[src/rtl/audio_i2s_frame_ctrl.sv]
// I2S frame controller for a WM8731 running as clock master: ADC deserializer and DAC serializer.
// Optional build macro LOOPBACK_BYPASS_EN routes every captured ADC pair into the DAC pending buffer.
module audio_i2s_frame_ctrl #(
   parameter int DATA_W = 16
) (
   input  logic              iCLK,
   input  logic              iRST,
   input  logic              iAUD_BCLK,
   input  logic              iAUD_ADCLRCK,
   input  logic              iAUD_DACLRCK,
   input  logic              iAUD_ADCDAT,
   output logic              oAUD_DACDAT,
   output logic [DATA_W-1:0] oADC_L,
   output logic [DATA_W-1:0] oADC_R,
   output logic              oADC_VALID,
   input  logic [DATA_W-1:0] iDAC_L,
   input  logic [DATA_W-1:0] iDAC_R,
   input  logic              iDAC_VALID,
   output logic              oDAC_READY,
   output logic              oUNDERRUN
);

   localparam int CW = $clog2(DATA_W + 1);

   typedef enum logic [1:0] {RX_IDLE, RX_SKIP, RX_SHIFT, RX_HOLD} rx_state_e;
   typedef enum logic {TX_IDLE, TX_RUN} tx_state_e;

   // [0],[1] form the synchronizer; [2] is the registered copy used for edge detection
   logic [2:0] bclk_sync_q;
   logic [2:0] adclrc_sync_q;
   logic [2:0] daclrc_sync_q;
   logic [1:0] adcdat_sync_q;

   always_ff @(posedge iCLK) begin
      bclk_sync_q   <= {bclk_sync_q[1:0], iAUD_BCLK};
      adclrc_sync_q <= {adclrc_sync_q[1:0], iAUD_ADCLRCK};
      daclrc_sync_q <= {daclrc_sync_q[1:0], iAUD_DACLRCK};
      adcdat_sync_q <= {adcdat_sync_q[0], iAUD_ADCDAT};
   end

   logic bclk_rise, bclk_fall;
   logic adclrc_lvl, adclrc_fall, adclrc_edge;
   logic daclrc_lvl, daclrc_fall, daclrc_edge;
   logic adc_bit;

   assign bclk_rise   = bclk_sync_q[1] & ~bclk_sync_q[2];
   assign bclk_fall   = ~bclk_sync_q[1] & bclk_sync_q[2];
   assign adclrc_lvl  = adclrc_sync_q[1];
   assign adclrc_fall = ~adclrc_sync_q[1] & adclrc_sync_q[2];
   assign adclrc_edge = adclrc_sync_q[1] ^ adclrc_sync_q[2];
   assign daclrc_lvl  = daclrc_sync_q[1];
   assign daclrc_fall = ~daclrc_sync_q[1] & daclrc_sync_q[2];
   assign daclrc_edge = daclrc_sync_q[1] ^ daclrc_sync_q[2];
   assign adc_bit     = adcdat_sync_q[1];

   // ---------------- RX FSM ----------------
   rx_state_e rx_state_q, rx_state_d;
   logic              rx_chan_q, rx_chan_d;
   logic [CW-1:0]     rx_cnt_q, rx_cnt_d;
   logic [DATA_W-1:0] rx_sh_q, rx_sh_d;
   logic [DATA_W-1:0] left_sh_q, left_sh_d;
   logic              left_ok_q, left_ok_d;
   logic [DATA_W-1:0] adc_l_q, adc_l_d;
   logic [DATA_W-1:0] adc_r_q, adc_r_d;
   logic              adc_vld_q, adc_vld_d;
   logic              rx_last, rx_start, rx_shift, rx_done;
   logic [DATA_W-1:0] rx_word;

   always_ff @(posedge iCLK) begin
      if (iRST) rx_state_q <= RX_IDLE;
      else      rx_state_q <= rx_state_d;
   end

   assign rx_last = (rx_cnt_q == CW'(DATA_W - 1));

   always_comb begin
      rx_state_d = rx_state_q;
      case (rx_state_q)
         RX_IDLE:  if (adclrc_fall) rx_state_d = RX_SKIP;
         RX_SKIP:  if (adclrc_edge) rx_state_d = RX_SKIP;
                   else if (bclk_rise) rx_state_d = RX_SHIFT;
         RX_SHIFT: if (adclrc_edge) rx_state_d = RX_SKIP;
                   else if (bclk_rise && rx_last) rx_state_d = RX_HOLD;
         RX_HOLD:  if (adclrc_edge) rx_state_d = RX_SKIP;
         default:  rx_state_d = RX_IDLE;
      endcase
   end

   // Only a left-channel start releases the receiver from IDLE; afterwards any LRCK edge restarts a word
   always_comb begin
      rx_start = (rx_state_q == RX_IDLE) ? adclrc_fall : adclrc_edge;
      rx_shift = (rx_state_q == RX_SHIFT) && bclk_rise && !adclrc_edge;
      rx_done  = rx_shift && rx_last;
      rx_word  = {rx_sh_q[DATA_W-2:0], adc_bit};
   end

   always_comb begin
      rx_chan_d = rx_chan_q;
      rx_cnt_d  = rx_cnt_q;
      rx_sh_d   = rx_sh_q;
      left_sh_d = left_sh_q;
      left_ok_d = left_ok_q;
      adc_l_d   = adc_l_q;
      adc_r_d   = adc_r_q;
      adc_vld_d = 1'b0;
      if (rx_start) begin
         rx_chan_d = adclrc_lvl;
         rx_cnt_d  = '0;
         if (!adclrc_lvl) left_ok_d = 1'b0;
      end else if (rx_shift) begin
         rx_sh_d  = rx_word;
         rx_cnt_d = rx_cnt_q + 1'b1;
         if (rx_done) begin
            if (!rx_chan_q) begin
               left_sh_d = rx_word;
               left_ok_d = 1'b1;
            end else if (left_ok_q) begin
               adc_l_d   = left_sh_q;
               adc_r_d   = rx_word;
               adc_vld_d = 1'b1;
               left_ok_d = 1'b0;
            end
         end
      end
   end

   // ---------------- TX FSM ----------------
   tx_state_e tx_state_q, tx_state_d;
   logic [DATA_W-1:0] pend_l_q, pend_l_d;
   logic [DATA_W-1:0] pend_r_q, pend_r_d;
   logic              pend_full_q, pend_full_d;
   logic [DATA_W-1:0] act_l_q, act_l_d;
   logic [DATA_W-1:0] act_r_q, act_r_d;
   logic [DATA_W-1:0] tx_sh_q, tx_sh_d;
   logic [CW-1:0]     tx_cnt_q, tx_cnt_d;
   logic              dacdat_q, dacdat_d;
   logic              underrun_q, underrun_d;
   logic              wr_en, tx_load, tx_shift;
   logic [DATA_W-1:0] wr_l, wr_r;

`ifdef LOOPBACK_BYPASS_EN
   logic dac_unused;
   assign dac_unused = ^{iDAC_L, iDAC_R, iDAC_VALID};
   assign wr_en = adc_vld_q;
   assign wr_l  = adc_l_q;
   assign wr_r  = adc_r_q;
`else
   assign wr_en = iDAC_VALID && !pend_full_q;
   assign wr_l  = iDAC_L;
   assign wr_r  = iDAC_R;
`endif

   always_ff @(posedge iCLK) begin
      if (iRST) tx_state_q <= TX_IDLE;
      else      tx_state_q <= tx_state_d;
   end

   always_comb begin
      tx_state_d = tx_state_q;
      case (tx_state_q)
         TX_IDLE: if (daclrc_fall) tx_state_d = TX_RUN;
         TX_RUN:  tx_state_d = TX_RUN;
         default: tx_state_d = TX_IDLE;
      endcase
   end

   // An LRCK edge takes priority over a coincident BCLK fall
   always_comb begin
      tx_load  = (tx_state_q == TX_RUN) ? daclrc_edge : daclrc_fall;
      tx_shift = (tx_state_q == TX_RUN) && bclk_fall && !daclrc_edge;
   end

   always_comb begin
      pend_l_d    = pend_l_q;
      pend_r_d    = pend_r_q;
      pend_full_d = pend_full_q;
      act_l_d     = act_l_q;
      act_r_d     = act_r_q;
      tx_sh_d     = tx_sh_q;
      tx_cnt_d    = tx_cnt_q;
      dacdat_d    = dacdat_q;
      underrun_d  = 1'b0;
      if (daclrc_fall) begin
         if (pend_full_q) begin
            act_l_d     = pend_l_q;
            act_r_d     = pend_r_q;
            pend_full_d = wr_en;
            if (wr_en) begin
               pend_l_d = wr_l;
               pend_r_d = wr_r;
            end
         end else if (wr_en) begin
            act_l_d = wr_l;
            act_r_d = wr_r;
         end else begin
            act_l_d    = '0;
            act_r_d    = '0;
            underrun_d = 1'b1;
         end
      end else if (wr_en) begin
         pend_l_d    = wr_l;
         pend_r_d    = wr_r;
         pend_full_d = 1'b1;
      end
      if (tx_load) begin
         tx_sh_d  = daclrc_lvl ? act_r_d : act_l_d;
         tx_cnt_d = '0;
      end else if (tx_shift) begin
         if (tx_cnt_q != CW'(DATA_W)) begin
            dacdat_d = tx_sh_q[DATA_W-1];
            tx_sh_d  = tx_sh_q << 1;
            tx_cnt_d = tx_cnt_q + 1'b1;
         end else begin
            dacdat_d = 1'b0;
         end
      end
   end

   always_ff @(posedge iCLK) begin
      if (iRST) begin
         rx_chan_q   <= 1'b0;
         rx_cnt_q    <= '0;
         rx_sh_q     <= '0;
         left_sh_q   <= '0;
         left_ok_q   <= 1'b0;
         adc_l_q     <= '0;
         adc_r_q     <= '0;
         adc_vld_q   <= 1'b0;
         pend_l_q    <= '0;
         pend_r_q    <= '0;
         pend_full_q <= 1'b0;
         act_l_q     <= '0;
         act_r_q     <= '0;
         tx_sh_q     <= '0;
         tx_cnt_q    <= '0;
         dacdat_q    <= 1'b0;
         underrun_q  <= 1'b0;
      end else begin
         rx_chan_q   <= rx_chan_d;
         rx_cnt_q    <= rx_cnt_d;
         rx_sh_q     <= rx_sh_d;
         left_sh_q   <= left_sh_d;
         left_ok_q   <= left_ok_d;
         adc_l_q     <= adc_l_d;
         adc_r_q     <= adc_r_d;
         adc_vld_q   <= adc_vld_d;
         pend_l_q    <= pend_l_d;
         pend_r_q    <= pend_r_d;
         pend_full_q <= pend_full_d;
         act_l_q     <= act_l_d;
         act_r_q     <= act_r_d;
         tx_sh_q     <= tx_sh_d;
         tx_cnt_q    <= tx_cnt_d;
         dacdat_q    <= dacdat_d;
         underrun_q  <= underrun_d;
      end
   end

   assign oAUD_DACDAT = dacdat_q;
   assign oADC_L      = adc_l_q;
   assign oADC_R      = adc_r_q;
   assign oADC_VALID  = adc_vld_q;
   assign oDAC_READY  = !pend_full_q;
   assign oUNDERRUN   = underrun_q;

endmodule

[config.mk]
export PLATFORM = ihp-sg13g2
export DESIGN_NAME = audio_i2s_frame_ctrl
export DESIGN_NICKNAME = d
export VERILOG_FILES = /design/src/rtl/audio_i2s_frame_ctrl.sv
export SDC_FILE = /design/constraint.sdc
export NUM_CORES = 1
export LEC_CHECK = 0
export BUFFER_PORTS_ARGS = -buffer_cell sg13g2_buf_2
export CORE_MARGIN = 22
export CORE_UTILIZATION = 58
export CTS_CLUSTER_DIAMETER = 40
export CTS_CLUSTER_SIZE = 5
export DETAILED_ROUTE_END_ITERATION = 7
export PLACE_DENSITY = 0.92
export SKIP_LAST_GASP = 1
export SLEW_MARGIN = 10
export SYNTH_ARGS = -nofsm -noshare
export SYNTH_HDL_FRONTEND = slang
export SYNTH_SLANG_ARGS = --single-unit
[constraint.sdc]
create_clock -name iCLK -period 1.4 [get_ports iCLK]
set_input_delay 0.14 -clock iCLK [delete_from_list [all_inputs] [get_ports iCLK]]
set_output_delay 0.14 -clock iCLK [all_outputs]
set_load 0.05 [all_outputs]
==> out/metrics.csv, run 1 <==
metric;value;unit
outcome;finished with violations;
failing checks;max-fanout violations;
most area-hungry cell type in the Yosys netlist;dfrbpq_1;
Yosys top cell area share;54.70;%
# DRC;0;
IO Port Bufs;74;
most common cell after layout, fill and taps aside;tiehi;
top cells by area, synth;dfrbpq_1, a21oi_1, nand2_1;
reg-to-reg startpoint;adclrc_sync_q[1];
Crit path arrival time;1.62;ns
clock skew;0.01008;ns
DRT Metal2 WL;16.61;mm
Max-Cap Viols;0;
worst hold path class;in2reg;
syn_area_per_cell;16.90;µm²
TritonRoute pass-1 iters;5;
Syn Std Cell Area;0.01406;mm²
Final Hold Vio Count;0;
IO Count;75;
final setup margin;0.01101;ns
Worst-path clk slew;0.03;ns
Layout area overhead;29.60;%
number of global-route vias before repair;7422;
Metal4 wire length;2.736;mm
die height;199.7;µm
Reg-to-Reg End;rx_sh_q[7];
first-pass GRT wire length;50.35;mm
DIE AREA;0.03988;mm²
Core ar.;0.02410;mm²
final wirelength;32.43;mm
Crit Path Class;reg2reg;
CTS Buf Count;49;
hpwl dp;20.11;mm
Tap Count;0;
Sink Count;157;
critical path capture point type;register;
Max IR drop VDD;0.01188;V
Metal2 usage;28.88;%
CP cell instances;xnor2_1 -> buf_2 -> nand4_1 -> buf_1 -> nand2_1 -> a21oi_1;
GRT Total Usage;10.90;%
sequential area share after synthesis;54.70;%
Tcrit/Tclk final;99.21;%
area of the multi-input gates;0.005349;mm²
hold_sp;iDAC_VALID;
pwr/cell area;649.8;mW/mm²
Design Power;11.84;mW
layout cell share with drive strength beyond 1;12.59;%
fin cells;1191;
Achievable Freq;719.9;MHz
hold depth;3;
most frequent cells in the layout;tiehi, dfrbpq_1, buf_1;
Via density;6.332;
Rel. slew slack;83.37;%
Worst EP required;1.63;ns
CP max stage cell;nand4_1;
Reg2Reg Depth;6;
later-pin clock latency in the skew report;0.37;ns
Diodes inserted;0;
WL Metal3;13.08;mm
max-fanout violation count;1;
Yosys reg bits;157;
busiest grt layer;Metal2;
Via Count;7541;
CTS tree;done;
die width;199.7;µm
CP delay by family, top;simple AND/OR/NAND/NOR gates;
Cell Rows;41;
initial antenna violation count;0;
reg2reg setup slack;0.01;ns
Reg area;0.007693;mm²
initial DRC count;653;
largest net degree at the start of global routing;17;
global route total overflow;0;
RePlAce Congestion;0.4988;
crit path buf inv count;2;
ys flop type;dfrbpq_1;
routing usage on Metal3;15.62;%
highest cell delay on the worst timing path;0.37;ns
Net count, final;1229;
Syn Inst Count;832;
Initial Utilization;58.34;%
dpl cells;1101;
max-slew violations;0;
Worst-Margin Slew;0.4170;ns
wire per inst;27.23;µm
post-synth cell types;32;
Clock H-tree levels;5;
YS warnings;1;
Final ANT Viol Nets;0;
CP startpoint kind;register;
worst hold path endpoint;pend_full_q;
CTS Buffer Depth;3;
Final setup viols;0;
largest fanout on the critical path;8;
Fillers;891;
root buffer cell;buf_8;
Tmin final;1.389;ns
LEAKAGE;524.0;nW
Metal4 Track Usage GR;0.7576;%
Place WS;0.07674;ns
==> report_power, final <==
group / internal, mW / total, mW / switching (mW)
Clock: 3.39 / 4.98 / 1.58
Sequential: 6.22 / 6.28 / 0.0531
Combinational: 0.232 / 0.590 / 0.357
==> per-layer routing <==
layer | vias up | share of wire (%)
Metal1 | 3589 | -
Metal4 | 0 | 8.4
Metal3 | 429 | 40
Metal2 | 3523 | 51
Metal5 | - | 0
==> cell usage after synthesis (2+ instances only) <==
| cell type | number |
|---|---|
| or2_1 | 5 |
| mux2_1 | 19 |
| nand2_1 | 102 |
| nand3b_1 | 3 |
| buf_8 | 8 |
| nand2b_1 | 2 |
| nor3_1 | 45 |
| a21oi_1 | 102 |
| nand4_1 | 36 |
| inv_1 | 38 |
| o21ai_1 | 54 |
| buf_2 | 13 |
| nor2b_1 | 68 |
| a21o_1 | 15 |
| nor4_1 | 2 |
| dfrbpq_1 | 157 |
| or4_2 | 2 |
| and2_1 | 3 |
| xnor2_1 | 5 |
| a221oi_1 | 32 |
| a22oi_1 | 16 |
| nand3_1 | 6 |
| nor2_1 | 26 |
| buf_4 | 4 |
| buf_1 | 61 |
| and3_1 | 2 |
==> worst max-delay path by stage <==
stage | cells after the start | from | endpoint | slack, ns
floorplan | 7 | rx_cnt_q[1] | left_sh_q[15] | 0.19
global placement | 6 | rx_cnt_q[1] | left_sh_q[14] | 0.15
detailed placement | 6 | rx_cnt_q[0] | oADC_R[15] | 0.08
CTS | 7 | rx_cnt_q[0] | oADC_L[2] | 0.02
global route | 7 | rx_cnt_q[1] | oADC_R[1] | -0.04
finish | 6 | adclrc_sync_q[1] | rx_sh_q[7] | 0.01
==> state kept, by name, summed over array words and instances, names as in the netlist, 5 cells and up <==
register,count
rx_sh_q,15
rx_cnt_q,5
tx_cnt_q,5
oADC_L,16
act_r_q,16
tx_sh_q,16
pend_r_q,16
pend_l_q,16
left_sh_q,16
oADC_R,16
==> tightest hold or removal path, delay by kind of cell <==
| kind | cells | cell delay [ns] |
|---|---|---|
| AND/OR/NAND/NOR | 2 | 0.12 |
| buffers and inverters | 1 | 0.11 |
==> cell families (layout without fill, tap and decap cells) <==
logic type             after synthesis  in the layout  share of synthesized area (%)
XOR/XNOR                             6              6                         0.6194
buffers and inverters              124            327                          7.213
flip-flops                         157            157                          54.70
multiplexers                        19             19                          2.452
other                                1            157                        0.05162
AND/OR/NAND/NOR                    306            306                          19.01
AO/OA/AOI/OAI                      219            219                          15.96
==> stage by stage <==
| step | area [µm²] | utilization, % | TNS, ns | hold slack, ns |
|---|---|---|---|---|
| detailed placement | 16070 | 66.68 | 0 | 0.1861 |
| floorplan | 15190 | - | 0 | 0.1722 |
| finish | 18220 | 75.61 | 0 | 0.03746 |
| global placement | 16070 | 66.68 | 0 | 0.1855 |
| CTS | 18180 | 75.43 | 0 | 0.02030 |
| global route | 18220 | 75.61 | -0.2987 | 0.04608 |
==> area by class of cell <==
class	count	area share [%]
timing repair buffer	237	12.70
tie	157	6.253
clock buffer	49	8.254
sequential	157	42.21
multi-input combinational	550	29.35
clock inverter	3	0.08961
inverter	38	1.135
==> timing repair <==
action                                 in CTS  in global routing
setup endpoints to repair                   0                 48
endpoints found under the hold margin      36                  0
resized for setup                           0                  7
hold buffers                               36                  0
setup buffers                               0                  2
No activity file was read; power rests on OpenSTA's default activity.
==> inputs of run 2 (changes only) <==
- CORE_MARGIN: 22 -> 17
==> out/metrics.csv, run 2 (synthesized netlist as in run 1, its figures left out) <==
metric;value;unit;change
Max-Cap Viols;0;;unchanged
Initial Utilization;59.98;%;was 58.34%
largest fanout on the critical path;8;;unchanged
Worst-path clk slew;0.03;ns;about the same
initial DRC count;803;;was 653
Cell Rows;40;;was 41
Layout area overhead;30.36;%;was 29.60%
dpl cells;1106;;was 1101
LEAKAGE;482.6;nW;was 524.0 nW
clock skew;0.01343;ns;was 0.01008 ns
Sink Count;157;;unchanged
max-slew violations;0;;unchanged
Util after Layout;78.20;%;was 75.61%
Max IR drop VDD;0.005928;V;was 0.01188 V
root buffer cell;buf_8;;unchanged
CTS Buffer Depth;3;;unchanged
Final ANT Viol Nets;0;;unchanged
GRT Total Usage;12.67;%;was 10.90%
Final Hold Vio Count;0;;unchanged
die width;189.7;µm;was 199.7 µm
IO Count;75;;unchanged
IO Port Bufs;74;;unchanged
initial antenna violation count;0;;unchanged
TritonRoute pass-1 iters;5;;unchanged
Crit Path Class;reg2reg;;unchanged
CTS tree;done;;unchanged
most common cell after layout, fill and taps aside;tiehi;;unchanged
number of global-route vias before repair;7684;;was 7422
hpwl dp;19.94;mm;was 20.11 mm
final setup margin;-0.05460;ns;was 0.01101 ns
RePlAce Congestion;0.4790;;was 0.4988
first-pass GRT wire length;53.22;mm;was 50.35 mm
critical path capture point type;register;;unchanged
global route total overflow;0;;unchanged
worst hold path class;in2reg;;unchanged
Achievable Freq;687.5;MHz;was 719.9 MHz
largest net degree at the start of global routing;17;;unchanged
Via density;6.515;;was 6.332
CTS Buf Count;49;;unchanged
Rel. slew slack;87.59;%;was 83.37%
Fin Hold WS;0.1672;ns;was 0.03746 ns
Via Count;7811;;was 7541
most frequent cells in the layout;tiehi, dfrbpq_1, buf_1;;unchanged
wire per inst;28.50;µm;was 27.23 µm
Clock H-tree levels;5;;unchanged
Core ar.;0.02344;mm²;was 0.02410 mm²
Final setup viols;1;;was 0
Worst EP required;1.62;ns;was 1.63 ns
Net count, final;1237;;was 1229
failing checks;max-fanout violations, negative setup slack;;was max-fanout violations
# DRC;0;;unchanged
Diodes inserted;0;;unchanged
Tap Count;0;;unchanged
Worst-Margin Slew;0.3112;ns;was 0.4170 ns
layout cell share with drive strength beyond 1;13.09;%;was 12.59%
die height;189.7;µm;was 199.7 µm
fin cells;1199;;was 1191
final wirelength;34.17;mm;was 32.43 mm
pwr/cell area;649.1;mW/mm²;was 649.8 mW/mm²
outcome;finished with violations;;unchanged
later-pin clock latency in the skew report;0.38;ns;was 0.37 ns
Tcrit/Tclk final;103.9;%;was 99.21%
unrepaired setup endpoints after global routing;yes;;
Crit path arrival time;1.68;ns;was 1.62 ns
Fillers;800;;was 891
max-fanout violation count;1;;unchanged
DIE AREA;0.03599;mm²;was 0.03988 mm²
Place WS;0.03298;ns;was 0.07674 ns
Tmin final;1.455;ns;was 1.389 ns
CP startpoint kind;register;;unchanged
[run 2: cell count changes in the layout (fill, tap and decap cells not counted), moves of 2 or more]
cell and change:
buf_4 -2, buf_1 +3, buf_2 +4, buf_8 +2
[run 2: cell type report]
cell class	count	area (µm²)	share of cell area [%]
clock buffers	49	1504	8.205
clock inverters	3	16.33	0.08908
inverters	38	206.8	1.128
multi-input cells	550	5363	29.26
flip-flops and latches	157	7693	41.97
tie cells	157	1139	6.216
repair buffers	245	2408	13.13
[run 2: path summary, 6_finish.rpt]
path / startpoint / endpoint / slack [ns] / cells past startpoint
setup / recovery: rx_cnt_q[3] / oADC_R[6] / -0.05 / 7
hold / removal: iDAC_VALID / tx_sh_q[2] / 0.17 / 4
setup reg to reg: rx_cnt_q[3] / oADC_R[6] / -0.05 / 7
hold reg to reg: adclrc_sync_q[0] / adclrc_sync_q[1] / 0.19 / 0
[run 2: per-stage QoR]
stage / instance area (µm²) / TNS, ns / power (mW)
after floorplan: 15190 / 0 / 6.628
final: 18330 / -0.05460 / 11.90
after global routing: 18330 / -0.2782 / 12.16
after detailed placement: 16140 / 0 / 6.797
after CTS: 18260 / 0 / 11.77
after global placement: 16140 / 0 / 6.773
[run 2: routing by layer]
layer   up-vias  GRT usage (%)  share of wire [%]  routed length (µm)
Metal5        -              0              0.035                  12
Metal4        6          1.866                 11                3714
Metal3      587          17.38                 39               13380
Metal2     3618          33.54                 50               17060
Metal1     3600              -                  -                   -
[run 2: worst max-delay path, cell delays in order (launching register included)]
cell,delay [ns]
dfrbpq_1,0.20
nand4_1,0.20
buf_2,0.14
nor4_2,0.17
buf_2,0.15
buf_2,0.13
nand4_1,0.18
a21oi_1,0.14
[run 2: report_power, final]
part / internal (mW) / switching (mW)
combinational: 0.237 / 0.378
clock: 3.39 / 1.61
sequential: 6.22 / 0.0589
total: 9.85 / 2.04
[run 2: what timing repair did]
| item | 4_1_cts | 5_1_grt |
|---|---|---|
| gates resized for setup | 0 | 9 |
| setup endpoints to repair | 0 | 68 |
| hold endpoints to repair | 37 | 0 |
| hold buffers | 37 | 0 |
| setup buffers | 0 | 4 |
==> inputs of run 3 (changes only) <==
- CELL_PAD_IN_SITES_DETAIL_PLACEMENT: unset -> 1
- CELL_PAD_IN_SITES_GLOBAL_PLACEMENT: unset -> 1
- CORE_UTILIZATION: 58 -> 47
- GPL_ROUTABILITY_DRIVEN: unset -> 0
==> out/metrics.csv, run 3 (synthesized netlist as in run 1, its figures left out) <==
metric;value;unit;change
Util after Layout;62.62;%;was 78.20%
Tcrit/Tclk final;102.6;%;was 103.9%
number of global-route vias before repair;7872;;was 7684
clock skew;0.01371;ns;was 0.01343 ns
Tmin final;1.437;ns;was 1.455 ns
Core ar.;0.02931;mm²;was 0.02344 mm²
GRT Total Usage;12.20;%;was 12.67%
Via Count;7822;;was 7811
TritonRoute pass-1 iters;5;;unchanged
largest net degree at the start of global routing;17;;unchanged
highest cell delay on the worst timing path;0.21;ns;was 0.20 ns
die height;207.0;µm;was 189.7 µm
Layout area overhead;30.53;%;was 30.36%
IO Port Bufs;74;;unchanged
Crit path arrival time;1.68;ns;about the same
CTS tree;done;;unchanged
most common cell after layout, fill and taps aside;tiehi;;unchanged
Rel. slew slack;82.84;%;was 87.59%
IO Count;75;;unchanged
cell mode on critical path;nand4_1;;was buf_2
final wirelength;40.42;mm;was 34.17 mm
Final Cell Area;0.01835;mm²;was 0.01833 mm²
largest fanout on the critical path;8;;unchanged
# DRC;0;;unchanged
wire per inst;33.82;µm;was 28.50 µm
initial antenna violation count;0;;unchanged
Initial Utilization;47.97;%;was 59.98%
die width;207.0;µm;was 189.7 µm
CP max stage cell;dfrbpq_2;;was dfrbpq_1
global route total overflow;0;;unchanged
final setup margin;-0.03702;ns;was -0.05460 ns
WL Metal3;15.73;mm;was 13.38 mm
Sink Count;157;;unchanged
unrepaired setup endpoints after global routing;yes;;unchanged
Diodes inserted;0;;unchanged
failing checks;max-fanout violations, negative setup slack;;unchanged
post-placement cell area;0.01607;mm²;was 0.01614 mm²
worst hold path class;in2reg;;unchanged
initial DRC count;683;;was 803
later-pin clock latency in the skew report;0.38;ns;about the same
fin cells;1195;;was 1199
CP startpoint kind;register;;unchanged
dpl cells;1096;;was 1106
root buffer cell;buf_8;;unchanged
critical path capture point type;register;;unchanged
Max IR drop VDD;0.007119;V;was 0.005928 V
Max-Cap Viols;0;;unchanged
DIE AREA;0.04284;mm²;was 0.03599 mm²
Crit Path Class;reg2reg;;unchanged
Final setup viols;10;;was 1
crit path buf inv count;3;;unchanged
CTS Buffer Depth;3;;unchanged
outcome;finished with violations;;unchanged
Net count, final;1233;;was 1237
pwr/cell area;655.7;mW/mm²;was 649.1 mW/mm²
Achievable Freq;695.9;MHz;was 687.5 MHz
Place WS;0.07757;ns;was 0.03298 ns
max-fanout violation count;1;;unchanged
max-slew violations;0;;unchanged
LEAKAGE;670.6;nW;was 482.6 nW
Cell Rows;45;;was 40
CP delay by family, top;simple AND/OR/NAND/NOR gates;;unchanged
Worst-Margin Slew;0.4304;ns;was 0.3112 ns
most frequent cells in the layout;tiehi, dfrbpq_1, nand2_1;;was tiehi, dfrbpq_1, buf_1
Metal4 wire length;3.488;mm;was 3.714 mm
Worst EP required;1.65;ns;was 1.62 ns
Final Hold Vio Count;0;;unchanged
hpwl dp;22.66;mm;was 19.94 mm
Via density;6.546;;was 6.515
layout cell share with drive strength beyond 1;14.64;%;was 13.09%
Final ANT Viol Nets;0;;unchanged
CP cell instances;nand4_1 -> buf_2 -> nor4_2 -> buf_8 -> buf_1 -> nand4_1 -> a21oi_1;;was nand4_1 -> buf_2 -> nor4_2 -> buf_2 -> buf_2 -> nand4_1 -> a21oi_1
CTS Buf Count;49;;unchanged
first-pass GRT wire length;59.33;mm;was 53.22 mm
Worst-path clk slew;0.04;ns;was 0.03 ns
Fin Hold WS;0.02601;ns;was 0.1672 ns
Tap Count;0;;unchanged
DRT Metal2 WL;21.17;mm;was 17.06 mm
Clock H-tree levels;5;;unchanged
run 3: changes by cell type in the layout (fill, tap and decap cells not counted), moves of 2 or more:
cell,change
dfrbpq_2,+3
buf_2,+4
buf_1,-11
and2_2,+2
buf_4,+4
dfrbpq_1,-3
nand2b_1,-2
and2_1,-2
nand2b_2,+2
run 3: final timing paths:
check                                       from                to  slack (ns)  cells past startpoint
worst max-delay path                 rx_cnt_q[2]        oADC_R[14]       -0.04                      7
worst max register to register       rx_cnt_q[2]        oADC_R[14]       -0.04                      7
worst min-delay path                  iDAC_VALID       pend_full_q        0.03                      3
worst min register to register  daclrc_sync_q[0]  daclrc_sync_q[1]        0.18                      0
run 3: where the power goes:
part / switching, mW / internal [mW]
logic: 0.393 / 0.240
registers: 0.0673 / 6.22
clock network: 1.71 / 3.40
total: 2.17 / 9.86
run 3: worst register-to-register path, stage by stage, from the launching register on:
cell      delay, ns
dfrbpq_2       0.21
nand4_1        0.18
buf_2          0.15
nor4_2         0.16
buf_8          0.14
buf_1          0.13
nand4_1        0.20
a21oi_1        0.13
run 3: area by class of cell:
class	instances	area [µm²]
Inverter	38	206.8
Clock buffer	49	1504
Sequential cell	157	7699
Fill cell	1887	10960
Multi-Input combinational cell	550	5383
Clock inverter	3	16.33
Tie cell	157	1139
Timing Repair Buffer	241	2406
run 3: metrics by stage:
stage | power, mW | TNS (ns)
finish | 12.03 | -0.1334
global route | 12.31 | -0.5691
CTS | 11.83 | -0.03379
detailed placement | 6.814 | 0
global placement | 6.789 | 0
floorplan | 6.628 | 0
run 3: timing repair:
item | 4_1_cts | 5_1_grt
gates cloned | 0 | 0
pin swaps | 2 | 6
setup buffers | 2 | 9
endpoints found under the hold margin | 36 | 0
setup endpoints to repair | 22 | 88
hold buffers | 36 | 0
resized for setup | 1 | 26
run 3: metal layers:
| layer | GRT usage, % | part of all wire (%) | vias up |
|---|---|---|---|
| Metal1 | - | - | 3588 |
| Metal2 | 32.14 | 52 | 3784 |
| Metal3 | 16.88 | 39 | 443 |
| Metal4 | 1.672 | 8.6 | 7 |
| Metal5 | 0 | 0.087 | - |
